## src/rtl/dual_channel_receiver_if.sv

```systemverilog
// Bundles the two send/ack channels and the tagged output stream of the receiver.
// The master side is the sender/consumer environment and the slave side is the receiver.
interface dual_channel_receiver_if #(
    parameter int WIDTH = 16,
    parameter int DEPTH = 4
);
    logic [WIDTH-1:0]         data1;
    logic                     send1;
    logic                     ack1;
    logic [WIDTH-1:0]         data2;
    logic                     send2;
    logic                     ack2;
    logic [WIDTH-1:0]         out_data;
    logic                     out_chan;
    logic                     out_valid;
    logic                     out_ready;
    logic [$clog2(DEPTH):0]   fifo_count;

    modport master (
        output data1, send1, data2, send2, out_ready,
        input  ack1, ack2, out_data, out_chan, out_valid, fifo_count
    );

    modport slave (
        input  data1, send1, data2, send2, out_ready,
        output ack1, ack2, out_data, out_chan, out_valid, fifo_count
    );
endinterface

```

## src/rtl/dual_channel_receiver.sv

```systemverilog
// Two-channel four-phase handshake receiver.
// Each channel captures one word per send/ack handshake. A round-robin arbiter
// merges both channels into one shared FIFO, presented as a show-ahead
// valid/ready stream tagged with the source channel.
module dual_channel_receiver #(
    parameter int WIDTH = 16,
    parameter int DEPTH = 4
) (
    input  logic                    clk,
    input  logic                    rst,
    dual_channel_receiver_if.slave  bus
);
    localparam int AW = $clog2(DEPTH);
    localparam int CW = AW + 1;
    localparam logic [CW-1:0] FULL_COUNT = CW'(DEPTH);

    localparam logic [0:0] IDLE   = 1'b0;
    localparam logic [0:0] ACKING = 1'b1;

    logic [0:0]    state1;
    logic [0:0]    state2;
    logic          req1;
    logic          req2;
    logic          grant1;
    logic          grant2;
    logic          write_ok;
    logic          prefer2;
    logic          push;
    logic          pop;
    logic [WIDTH:0] wr_entry;

    logic [WIDTH:0]  mem [DEPTH];
    logic [AW-1:0]   wr_ptr;
    logic [AW-1:0]   rd_ptr;
    logic [CW-1:0]   count;

    // A channel only requests from IDLE, so a word already acknowledged is
    // never captured a second time while its sender lowers send.
    assign req1 = (state1 == IDLE) && bus.send1;
    assign req2 = (state2 == IDLE) && bus.send2;

    // Space is judged on the count at the start of the cycle; a pop in the
    // same cycle does not make room for this cycle's write.
    assign write_ok = (count < FULL_COUNT);

    // prefer2 is set once channel 1 has been granted, so under contention the
    // channel not granted most recently wins.
    assign grant1 = write_ok && req1 && (!req2 || !prefer2);
    assign grant2 = write_ok && req2 && (!req1 ||  prefer2);

    assign push     = grant1 || grant2;
    assign pop      = (count != '0) && bus.out_ready;
    assign wr_entry = grant1 ? {1'b0, bus.data1} : {1'b1, bus.data2};

    // The acknowledge is the registered ACKING state itself.
    assign bus.ack1       = (state1 == ACKING);
    assign bus.ack2       = (state2 == ACKING);
    assign bus.out_valid  = (count != '0);
    assign bus.out_data   = mem[rd_ptr][WIDTH-1:0];
    assign bus.out_chan   = mem[rd_ptr][WIDTH];
    assign bus.fifo_count = count;

    // Channel 1 handshake: enter ACKING on a grant, leave once send1 is seen low.
    always_ff @(posedge clk or posedge rst) begin
        if (rst) begin
            state1 <= IDLE;
        end else begin
            case (state1)
                IDLE:    if (grant1)     state1 <= ACKING;
                ACKING:  if (!bus.send1) state1 <= IDLE;
                default: state1 <= IDLE;
            endcase
        end
    end

    // Channel 2 handshake: enter ACKING on a grant, leave once send2 is seen low.
    always_ff @(posedge clk or posedge rst) begin
        if (rst) begin
            state2 <= IDLE;
        end else begin
            case (state2)
                IDLE:    if (grant2)     state2 <= ACKING;
                ACKING:  if (!bus.send2) state2 <= IDLE;
                default: state2 <= IDLE;
            endcase
        end
    end

    // Round-robin pointer moves only when a grant actually happens.
    always_ff @(posedge clk or posedge rst) begin
        if (rst) begin
            prefer2 <= 1'b0;
        end else if (grant1) begin
            prefer2 <= 1'b1;
        end else if (grant2) begin
            prefer2 <= 1'b0;
        end
    end

    // Storage array holds no control state, so it needs no reset.
    always_ff @(posedge clk) begin
        if (push) begin
            mem[wr_ptr] <= wr_entry;
        end
    end

    // Pointers wrap naturally because DEPTH is a power of two; the count is
    // unchanged when a push and a pop coincide.
    always_ff @(posedge clk or posedge rst) begin
        if (rst) begin
            wr_ptr <= '0;
            rd_ptr <= '0;
            count  <= '0;
        end else begin
            if (push) wr_ptr <= wr_ptr + AW'(1);
            if (pop)  rd_ptr <= rd_ptr + AW'(1);
            case ({push, pop})
                2'b10:   count <= count + CW'(1);
                2'b01:   count <= count - CW'(1);
                default: count <= count;
            endcase
        end
    end
endmodule

```

## src/flat_wrapper.sv

```systemverilog
// flat-port wrapper written by rule: the top's interface ports become plain ports
module dual_channel_receiver_flat 
#(
    parameter int WIDTH = 16,
    parameter int DEPTH = 4
)
  (clk, rst, bus_data1, bus_send1, bus_data2, bus_send2, bus_out_ready, bus_ack1, bus_ack2, bus_out_data, bus_out_chan, bus_out_valid, bus_fifo_count);
  dual_channel_receiver_if #(.WIDTH(WIDTH), .DEPTH(DEPTH)) bus_i ();
  input  logic clk;
  input  logic rst;
  input wire logic [$bits(bus_i.data1)-1:0] bus_data1;
  input wire logic [$bits(bus_i.send1)-1:0] bus_send1;
  input wire logic [$bits(bus_i.data2)-1:0] bus_data2;
  input wire logic [$bits(bus_i.send2)-1:0] bus_send2;
  input wire logic [$bits(bus_i.out_ready)-1:0] bus_out_ready;
  output wire logic [$bits(bus_i.ack1)-1:0] bus_ack1;
  output wire logic [$bits(bus_i.ack2)-1:0] bus_ack2;
  output wire logic [$bits(bus_i.out_data)-1:0] bus_out_data;
  output wire logic [$bits(bus_i.out_chan)-1:0] bus_out_chan;
  output wire logic [$bits(bus_i.out_valid)-1:0] bus_out_valid;
  output wire logic [$bits(bus_i.fifo_count)-1:0] bus_fifo_count;
  assign bus_i.data1 = bus_data1;
  assign bus_i.send1 = bus_send1;
  assign bus_i.data2 = bus_data2;
  assign bus_i.send2 = bus_send2;
  assign bus_i.out_ready = bus_out_ready;
  assign bus_ack1 = bus_i.ack1;
  assign bus_ack2 = bus_i.ack2;
  assign bus_out_data = bus_i.out_data;
  assign bus_out_chan = bus_i.out_chan;
  assign bus_out_valid = bus_i.out_valid;
  assign bus_fifo_count = bus_i.fifo_count;
  dual_channel_receiver #(.WIDTH(WIDTH), .DEPTH(DEPTH)) u_core (.clk(clk), .rst(rst), .bus(bus_i));
endmodule
```

## config.mk

```make
export PLATFORM = asap7
export DESIGN_NAME = dual_channel_receiver_flat
export DESIGN_NICKNAME = d
export VERILOG_FILES = /design/src/rtl/dual_channel_receiver_if.sv /design/src/rtl/dual_channel_receiver.sv /design/src/flat_wrapper.sv
export SDC_FILE = /design/constraint.sdc
export NUM_CORES = 1
export LEC_CHECK = 0
export ABC_AREA = 1
export ABC_CLOCK_PERIOD_IN_PS = 340
export BUFFER_PORTS_ARGS = -buffer_cell BUFx2_ASAP7_75t_R
export CORE_ASPECT_RATIO = 1.4
export CORE_MARGIN = 0.75
export CORE_UTILIZATION = 55
export CORNER = TC
export DETAILED_ROUTE_END_ITERATION = 12
export HOLD_SLACK_MARGIN = 15.0
export PLACE_DENSITY = 0.79
export RECOVER_POWER = 50
export SYNTH_ARGS = -nofsm -noshare
export SYNTH_HDL_FRONTEND = slang
export SYNTH_SLANG_ARGS = --single-unit
export TNS_END_PERCENT = 10
```

## constraint.sdc

```tcl
# times in ps, capacitances in fF
create_clock -name clk -period 340 [get_ports clk]
set_input_delay 17 -clock clk [delete_from_list [all_inputs] [get_ports clk]]
set_output_delay 17 -clock clk [all_outputs]
set_load 1 [all_outputs]
```

==> flow_summary_export.csv, run 1 <==
group,metric,value,unit
layout,multiInputGateArea,32.6,µm²
clocking,cts.sink_count,78,
place,dpl_cell_area,70.5,µm²
sta,max-slew-margin-rel,0.561,
logic_synthesis,count_of_unique_library_cells_instantiated_by_yosys,24,
layout,area_growth_synth_to_finish,22.5,%
hold_path,holdCritStartpoint,"bus_data1[6]",
sta,minimum_hold_slack,17.4,ps
hold_path,hold-path-cell-count,5,
layout,antenna_cells,0,
grt,grt_pass1_vias,4690,
grt,grt_first_pass_wirelength,2090,µm
die,start_util,0.555,
layout,post_route_cells_drive_above_1_share,0.268,
setup_path,timing.critical_path.to_type,"flop",
route,drt_drc_violations_left,0,
route,viasPerCell,6.16,
sta,final.setup_skew,3.31,ps
setup_path,critPathArrivalTime,367,ps
die,top_level_ports,60,
power,power.clock.fraction,0.127,
sta,timing.final.setup_violations,0,
grt,grt_usage,0.107,
logic_synthesis,share_of_the_yosys_chip_area_belonging_to_registers,0.369,
sta,fmax,3150,MHz
grt,grt_max_degree,35,
logic_synthesis,synth_xor_area_frac,0.0125,
clocking,clock_tree.buffer_depth,2,
clocking,numCtsBuffers,9,
logic_synthesis,synth_seq_cells,78,
route,postRouteAntennaNets,0,
logic_synthesis,synth_top_flop_cell,"DFFHQNx1",
setup_path,critPathKind,"flop to flop",
layout,nFillCells,581,
logic_synthesis,area_share_of_the_leading_cell_type_in_the_synthesized_netlist,0.310,
place,hpwlAfterDp,811,µm
power,power_frac_comb,0.553,
setup_path,largest_fanout_of_any_net_on_the_critical_path,16,
sta,setup_repair_after_global_routing_missed_its_margin,"no",
power,netSwitchingPower,0.777,mW
power,p_int,1.08,mW
sta,timing.final.ws_setup,22.6,ps
die,die_width,10.6,µm
logic_synthesis,post_synth_and_or_nand_nor_area_fraction,0.172,
logic_synthesis,avg_inst_size_synth,0.120,µm²
power,power_frac_seq,0.321,
setup_path,timing.reg2reg.setup_slack,23,ps
layout,design_area,78.3,µm²
setup_path,critical_path.reg2reg.startpoint,"u_core.bus.fifo_count[2]$_DFFE_PP0P_",
sta,finalCriticalPeriod,317,ps
run_status,outcome,"completed",
route,drt-wirelength-per-cell,1.63,µm
power,cellPowerDensity,23800,mW/mm²
die,die-area,151,µm²
die,fp.dieH,14.3,µm
logic_synthesis,syn_area,63.9,µm²
sta,report.final.slew_viol_count,0,
logic_synthesis,area_fraction_in_compound_gates_after_synthesis,0.325,
place,buffer_ports.inserted,59,
logic_synthesis,yosysWarnings,1,
setup_path,r2r_cells,7,
sta,timing.setup.tns,0,ps
clocking,cts_setup_buffers,0,
route,drtPass1Iterations,3,
route,routed_wl,1260,µm
layout,layout.nets,708,
logic_synthesis,synth_comb_area_leader,"compound AO/OA/AOI/OAI gates",
job,drv_cap,0,
power,leakage,57.4,nW
layout,fin_util,0.680,
power,vdd_ir_drop_max,6590,µV
sta,hold_viol_final,0,
clocking,worstSkewPairLatency,63,ps
sta,worst_margin_pin_slew,141,ps
setup_path,worstReg2RegEnd,"u_core.mem[2][5]$_DFFE_PP_",
die,row_count,47,
layout,regArea,23.6,µm²
logic_synthesis,synth_area_leaders,"DFFHQNx1 31%, OAI21x1 13%, AO21x1 9.7%, AOI21x1 9.3%, INVx1 7.7%",
place,place_ws,48.3,ps
power,switching_fraction_of_total_power,0.418,
logic_synthesis,yosys.area_share.adder,0,
clocking,cts.reportedPaths.clkPinSlew,24,ps
setup_path,worst-endpoint-required,390,ps
route,drtIter0Drc,79,
logic_synthesis,cell_taking_the_most_area_after_synthesis,"DFFHQNx1",
setup_path,setup.worst_path.start_class,"flop",
hold_path,hold_path_end,"u_core.mem[0][6]$_DFFE_PP_",
route,vias,4744,
die,coreArea,115,µm²
clocking,cts.root.buffer_cell,"BUFx4",
place,gp_routability_congestion,0.544,
clocking,htree_levels,3,
hold_path,worst_hold_path_class,"input port to flop",
logic_synthesis,async_flop_share,0.128,
clocking,tritoncts,"done",
grt,grt.overflow.total,0,
logic_synthesis,synthesis.instances,533,
sta,final.period_utilization,0.934,
per-stage QoR:
stage	power, mW	cells
global route	1.93	770
detailed placement	1.60	680
floorplan	1.43	542
finish	1.86	770
global placement	1.58	680
CTS	1.87	770
cell families after synthesis:
logic type / count (synthesis)
buf+inv: 146
xor+xnor: 5
other cells: 1
flops: 78
simple gates: 107
compound gates: 196
layer usage:
layer	part of all wire	up-vias	wire length, µm	GRT usage
M7	0	-	0	0
M6	0	0	0	0
M1	-	1934	-	-
M2	0.34	2517	431	0.227
M5	0.023	0	29	0.0273
M4	0.095	32	120	0.0251
M3	0.54	261	675	0.234
cell usage in the layout, fill, tap and decap left out, drive strengths merged:
master     instances
AO21              71
NAND3              1
DFFHQN            68
INV              119
OAI21             71
NAND2             31
AND2               1
NOR2              57
XOR2               4
OR3                1
BUF              161
AOI21             51
DFFASRHQN         10
XNOR2              1
TIEHI             10
OA21               3
NOR3              16
power groups by stage:
stage / sequential (mW) / clock (mW) / combinational, mW
floorplan: 0.601 / 0 / 0.834
global placement: 0.606 / 0 / 0.976
detailed placement: 0.609 / 0 / 0.987
CTS: 0.596 / 0.236 / 1.03
global route: 0.604 / 0.245 / 1.08
finish: 0.597 / 0.236 / 1.03
registers in the layout, indices dropped and copies added (netlist names):
register	count
u_core.wr_ptr	2
u_core.bus.ack2	1
u_core.bus.ack1	1
u_core.rd_ptr	2
u_core.prefer2	1
u_core.bus.fifo_count	3
u_core.mem	68
repair_timing:
item | in CTS | in global routing
hold buffers | 74 | 0
hold endpoints to repair | 80 | 0
gates resized for setup | 0 | 0
area by class of cell:
cell class                 count  area share
multi-input combinational    308       0.416
sequential                    78       0.302
timing repair buffer         147       0.144
inverter                     117      0.0663
tap                           94      0.0350
clock buffer                  14      0.0296
tie                           10     0.00559
clock inverter                 2     0.00186
how the worst max path moves through the flow:
stage                                               from                           to  cells past startpoint
global route        u_core.bus.fifo_count[2]$_DFFE_PP0P_   u_core.mem[2][5]$_DFFE_PP_                      7
floorplan                      u_core.bus.ack1$_DFF_PP0_   u_core.mem[2][0]$_DFFE_PP_                      7
global placement               u_core.bus.ack1$_DFF_PP0_  u_core.mem[3][10]$_DFFE_PP_                      7
finish              u_core.bus.fifo_count[2]$_DFFE_PP0P_   u_core.mem[2][5]$_DFFE_PP_                      7
detailed placement             u_core.bus.ack1$_DFF_PP0_   u_core.mem[3][9]$_DFFE_PP_                      7
CTS                         u_core.rd_ptr[1]$_DFFE_PP0P_             bus_out_data[11]                      6
worst max-delay path, cell delays in order (launching register included):
cell,delay [ps]
DFFASRHQNx1,72
BUFx3,32
NAND3x2,38
INVx2,58
AOI21x1,24
NOR2x1,28
BUFx2,31
OAI21x1,12
synth_stat cells (4+ instances only):
library cell,number
DFFHQNx1,68
NOR2x1,55
BUFx2,20
DFFASRHQNx1,10
BUFx3,4
AO21x1,71
OAI21x1,71
AOI21x1,51
INVx1,113
NOR3x1,16
XOR2x2,4
NAND2x1,28
Power figures use the tool's default switching activity.
==> run 2, diff against run 1 <==
Settings changed: RECOVER_POWER 50 to unset.
==> flow_summary_export.csv, run 2 (synthesis results as in run 1) <==
group,metric,value,unit
layout,antenna_cells,0,
power,power.clock.fraction,0.126,
layout,largest_register,"u_core.mem",
die,die-area,151,µm²
power,power_frac_comb,0.553,
clocking,cts.root.buffer_cell,"BUFx4",
sta,timing.setup.tns,0,ps
power,power_frac_seq,0.320,
layout,most_frequent_standard_cell_in_the_layout_excluding_fill_and_tap_cells,"BUFx2",
die,start_util,0.555,
route,vias,4725,
place,place.detailed.instances,680,
sta,max-slew-margin-rel,0.564,
route,drtIter0Drc,79,
route,drt_drc_violations_left,0,
place,gp_routability_congestion,0.544,
layout,area_growth_synth_to_finish,22.6,%
power,switching_fraction_of_total_power,0.418,
route,drtPass1Iterations,3,
setup_path,worst-endpoint-required,323,ps
die,die_width,10.6,µm
sta,report.final.slew_viol_count,0,
setup_path,worstReg2RegEnd,"u_core.mem[2][5]$_DFFE_PP_",
layout,post_route_cells_drive_above_1_share,0.269,
run_status,outcome,"completed",
power,totalPowerFinal,1.86,mW
sta,worst_margin_pin_slew,140,ps
power,cellPowerDensity,23800,mW/mm²
hold_path,worst_hold_path_class,"input port to flop",
setup_path,r2r_cells,7,
grt,grt_first_pass_wirelength,2090,µm
sta,finalCriticalPeriod,312,ps
sta,hold_viol_final,0,
clocking,htree_levels,3,
layout,flip_flop_count_of_the_largest_register_after_layout,68,
sta,final.period_utilization,0.918,
setup_path,critical_path.reg2reg.startpoint,"u_core.bus.fifo_count[2]$_DFFE_PP0P_",
clocking,cts.reportedPaths.clkPinSlew,24,ps
clocking,postCtsResizedCells,0,
setup_path,setup.worst_path.start_class,"flop",
setup_path,largest_fanout_of_any_net_on_the_critical_path,25,
clocking,numCtsBuffers,9,
route,drt-wirelength-per-cell,1.63,µm
die,row_count,47,
route,m4_length,116,µm
layout,final-instance-count-excl-fill,770,
die,coreArea,115,µm²
setup_path,most_used_cell_along_the_critical_path,"AO21x1",
job,drv_cap,0,
setup_path,critPathArrivalTime,295,ps
sta,final.setup_skew,3.33,ps
grt,grt.overflow.total,0,
grt,grt_usage,0.107,
power,leakage,57.6,nW
layout,layout.nets,708,
setup_path,crit_slowest_cell,"DFFASRHQNx1",
power,p_int,1.09,mW
clocking,worstSkewPairLatency,63,ps
setup_path,timing.critical_path.cells,"INVx1 > BUFx6f > AO21x1 > AO21x1 > NAND2x1 > BUFx2",
die,top_level_ports,60,
clocking,tritoncts,"done",
die,fp.dieH,14.3,µm
setup_path,timing.critical_path.to_type,"primary output",
setup_path,timing.reg2reg.setup_slack,35,ps
setup_path,crit_start,"u_core.rd_ptr[1]$_DFFE_PP0P_",
setup_path,endpoint,"bus_out_data[11]",
setup_path,critPathKind,"flop to primary output",
layout,mostFrequentLayoutCells,"133 x BUFx2, 113 x INVx1, 71 x OAI21x1, 71 x AO21x1, 68 x DFFHQNx1",
route,viasPerCell,6.14,
sta,timing.final.setup_violations,0,
power,netSwitchingPower,0.778,mW
route,m3_wirelength,676,µm
clocking,clock_tree.buffer_depth,2,
sta,fmax,3200,MHz
place,hpwlAfterDp,811,µm
power,vdd_ir_drop_max,6580,µV
route,wl_m2,433,µm
grt,grt_max_degree,35,
grt,grt_pass1_vias,4690,
setup_path,crit_path_max_incr_delay,62,ps
clocking,cts.sink_count,78,
sta,minimum_hold_slack,17.2,ps
route,postRouteAntennaNets,0,
place,buffer_ports.inserted,59,
sta,setup_repair_after_global_routing_missed_its_margin,"no",
route,routed_wl,1260,µm
## run 2: cell count changes in the layout (fill, tap and decap cells not counted)
cell	previous run	this run
INVx1	114	113
BUFx3	8	7
INVx3	4	5
BUFx6f	6	7
## run 2: layout make-up
| type | instances | area [µm²] |
|---|---|---|
| clock buffers | 14 | 2.32 |
| clock inverters | 2 | 0.146 |
| fillers | 578 | 36.7 |
| inverters | 117 | 5.22 |
| multi-input cells | 308 | 32.6 |
| flip-flops and latches | 78 | 23.6 |
| well taps | 94 | 2.74 |
| tie cells | 10 | 0.437 |
| repair buffers | 147 | 11.3 |
## run 2: routing by layer
metal | up-vias | global-route usage | part of all wire
M1 | 1934 | - | -
M4 | 32 | 0.0251 | 0.092
M3 | 256 | 0.234 | 0.54
M6 | 0 | 0 | 0
M2 | 2503 | 0.227 | 0.35
M5 | 0 | 0.0273 | 0.023
M7 | - | 0 | 0
## run 2: critical path, delay by kind of cell, from the launching register on
| family | cells | cell delay, ps |
|---|---|---|
| simple gates | 1 | 12 |
| buf+inv | 3 | 99 |
| compound gates | 2 | 52 |
| flops | 1 | 62 |
## run 2: per-stage QoR
stage          utilization  instance area, µm²  setup slack (ps)
3_3_place_gp         0.613                70.5              55.3
6_report             0.681                78.4              27.9
4_1_cts              0.681                78.4              29.7
2_1_floorplan            -                64.3              75.3
5_1_grt              0.681                78.4              19.1
3_5_place_dp         0.613                70.5              48.3
## run 2: how the worst min path moves through the flow
stage | startpoint | to | slack [ps] | cells past startpoint
floorplan | rst | u_core.bus.ack1$_DFF_PP0_ | 17 | 1
global placement | bus_send2 | u_core.bus.ack2$_DFF_PP0_ | 40 | 2
detailed placement | bus_send2 | u_core.bus.ack2$_DFF_PP0_ | 39 | 2
CTS | bus_data1[6] | u_core.mem[0][6]$_DFFE_PP_ | 15 | 5
global route | bus_data1[6] | u_core.mem[0][6]$_DFFE_PP_ | 17 | 5
finish | bus_data1[6] | u_core.mem[0][6]$_DFFE_PP_ | 17 | 5
## run 2: power by group through the flow
| stage | Clock, mW | Combinational [mW] | Sequential (mW) |
|---|---|---|---|
| 5_1_grt | 0.245 | 1.09 | 0.604 |
| 3_5_place_dp | 0 | 0.987 | 0.609 |
| 4_1_cts | 0.236 | 1.03 | 0.596 |
| 3_3_place_gp | 0 | 0.976 | 0.606 |
| 2_1_floorplan | 0 | 0.834 | 0.601 |
| 6_report | 0.235 | 1.03 | 0.597 |
## run 2: what timing repair did
action / 4_1_cts / 5_1_grt
setup buffers: 0 / 0
hold buffers: 74 / 0
endpoints found under the hold margin: 80 / 0
==> run 3, diff against run 2 <==
Settings changed: ABC_CLOCK_PERIOD_IN_PS 340 to 310.
Clock period 340 ps to 310 ps, I/O delays scaled along.
==> flow_summary_export.csv, run 3 (synthesis results as in run 1) <==
group,metric,value,unit
power,cellPowerDensity,25700,mW/mm²
sta,finalCriticalPeriod,302,ps
grt,grt_max_degree,36,
layout,design_area,76.8,µm²
power,power.clock.fraction,0.096,
setup_path,worst-endpoint-required,359,ps
place,hpwlAfterDp,816,µm
die,coreArea,115,µm²
power,power_frac_seq,0.332,
die,die-area,151,µm²
route,viasPerCell,6.14,
place,buffer_ports.inserted,59,
die,row_count,47,
sta,minimum_hold_slack,15.9,ps
power,switching_fraction_of_total_power,0.427,
layout,most_frequent_standard_cell_in_the_layout_excluding_fill_and_tap_cells,"BUFx2",
sta,timing.setup.tns,0,ps
place,gp_routability_congestion,0.522,
layout,multiInputGateArea,32.6,µm²
setup_path,critPathArrivalTime,351,ps
sta,hold_viol_final,0,
setup_path,setup.worst_path.start_class,"flop",
layout,post_route_cells_drive_above_1_share,0.254,
route,wl_m2,407,µm
route,drt-wirelength-per-cell,1.60,µm
hold_path,worst_hold_path_class,"input port to flop",
die,start_util,0.555,
clocking,numCtsBuffers,9,
setup_path,largest_fanout_of_any_net_on_the_critical_path,35,
die,top_level_ports,60,
clocking,cts.root.buffer_cell,"BUFx4",
grt,grt_first_pass_wirelength,2030,µm
sta,final.setup_skew,3.88,ps
sta,timing.final.setup_violations,0,
route,m4_length,105,µm
sta,final.period_utilization,0.974,
clocking,htree_levels,3,
clocking,clock_tree.buffer_depth,2,
route,postRouteAntennaNets,0,
power,power_frac_comb,0.573,
grt,grt_usage,0.104,
grt,grt_pass1_vias,4533,
layout,mostFrequentLayoutCells,"121 x BUFx2, 113 x INVx1, 71 x OAI21x1, 71 x AO21x1, 68 x DFFHQNx1",
layout,flip_flop_count_of_the_largest_register_after_layout,68,
sta,report.final.slew_viol_count,0,
route,routed_wl,1210,µm
power,netSwitchingPower,0.843,mW
grt,grt.overflow.total,0,
layout,regArea,23.6,µm²
sta,max-slew-margin-rel,0.543,
clocking,tritoncts,"done",
route,drtIter0Drc,54,
die,die_width,10.6,µm
job,drv_cap,0,
layout,antenna_cells,0,
sta,worst_margin_pin_slew,146,ps
route,drtPass1Iterations,3,
layout,nFillCells,570,
run_status,outcome,"completed",
route,vias,4640,
layout,layout.nets,694,
setup_path,critPathKind,"flop to flop",
place,place_ws,14.5,ps
clocking,cts.reportedPaths.clkPinSlew,25,ps
sta,fmax,3310,MHz
layout,largest_register,"u_core.mem",
sta,setup_repair_after_global_routing_missed_its_margin,"no",
layout,area_growth_synth_to_finish,20.1,%
clocking,worstSkewPairLatency,63,ps
clocking,cts.sink_count,78,
route,m3_wirelength,667,µm
route,drt_drc_violations_left,0,
layout,fin_util,0.667,
power,leakage,55.6,nW
sta,timing.final.ws_setup,8.18,ps
die,fp.dieH,14.3,µm
power,vdd_ir_drop_max,7160,µV
place,dpl_cell_area,70.6,µm²
setup_path,timing.critical_path.to_type,"flop",
power,p_int,1.13,mW
clocking,cts_setup_buffers,0,
-- run 3: cell types whose count changed in the layout (fill, tap and decap cells not counted) --
cell | previous run | this run
BUFx8 | 0 | 1
BUFx4f | 1 | 4
BUFx2 | 133 | 121
BUFx10 | 2 | 1
BUFx6f | 7 | 3
BUFx24 | 2 | 1
-- run 3: timing repair --
item / in CTS / in global routing
endpoints found under the setup margin: 0 / 13
resized for setup: 0 / 3
endpoints found under the hold margin: 80 / 0
hold buffers: 61 / 0
-- run 3: critical path: stages, from the launching register on --
cell         delay, ps
DFFASRHQNx1         90
INVx3               20
AOI21x1             41
INVx2               29
NOR2x2              13
BUFx8               41
NOR2x1              23
AOI21x1             15
-- run 3: area by class of cell --
| class | instances | area share |
|---|---|---|
| Clock buffer | 14 | 0.0201 |
| Inverter | 117 | 0.0680 |
| Multi-Input combinational cell | 308 | 0.424 |
| Tap cell | 94 | 0.0357 |
| Tie cell | 10 | 0.00569 |
| Timing Repair Buffer | 133 | 0.137 |
| Clock inverter | 2 | 0.00190 |
| Sequential cell | 78 | 0.308 |
-- run 3: power by group through the flow --
stage	clock [mW]	combinational [mW]	sequential [mW]
3_3_place_gp	0	1.07	0.664
3_5_place_dp	0	1.09	0.669
2_1_floorplan	0	0.914	0.659
6_report	0.189	1.13	0.654
5_1_grt	0.199	1.19	0.663
4_1_cts	0.190	1.13	0.654
-- run 3: final timing paths --
path                            slack, ps                            startpoint                                   end  depth (start not counted)
worst min register to register         53           u_core.mem[3][16]$_DFFE_PP_           u_core.mem[3][16]$_DFFE_PP_                          1
worst max register to register          8  u_core.bus.fifo_count[2]$_DFFE_PP0P_            u_core.mem[3][0]$_DFFE_PP_                          7
max in group asynchronous             266                                   rst          u_core.wr_ptr[1]$_DFFE_PP0P_                          6
worst max-delay path                    8  u_core.bus.fifo_count[2]$_DFFE_PP0P_            u_core.mem[3][0]$_DFFE_PP_                          7
worst min-delay path                   16                         bus_data1[11]           u_core.mem[2][11]$_DFFE_PP_                          5
min in group asynchronous              24                                   rst  u_core.bus.fifo_count[2]$_DFFE_PP0P_                          6
-- run 3: per-layer routing --
layer  track usage  share of wire
M5          0.0273          0.023
M3           0.232           0.55
M2           0.211           0.34
M4          0.0284          0.087
M7               0              0
M6               0              0
-- run 3: metrics by stage --
step | power (mW) | cells
floorplan | 1.57 | 542
global placement | 1.74 | 679
detailed placement | 1.76 | 679
CTS | 1.98 | 756
global route | 2.05 | 756
finish | 1.97 | 756
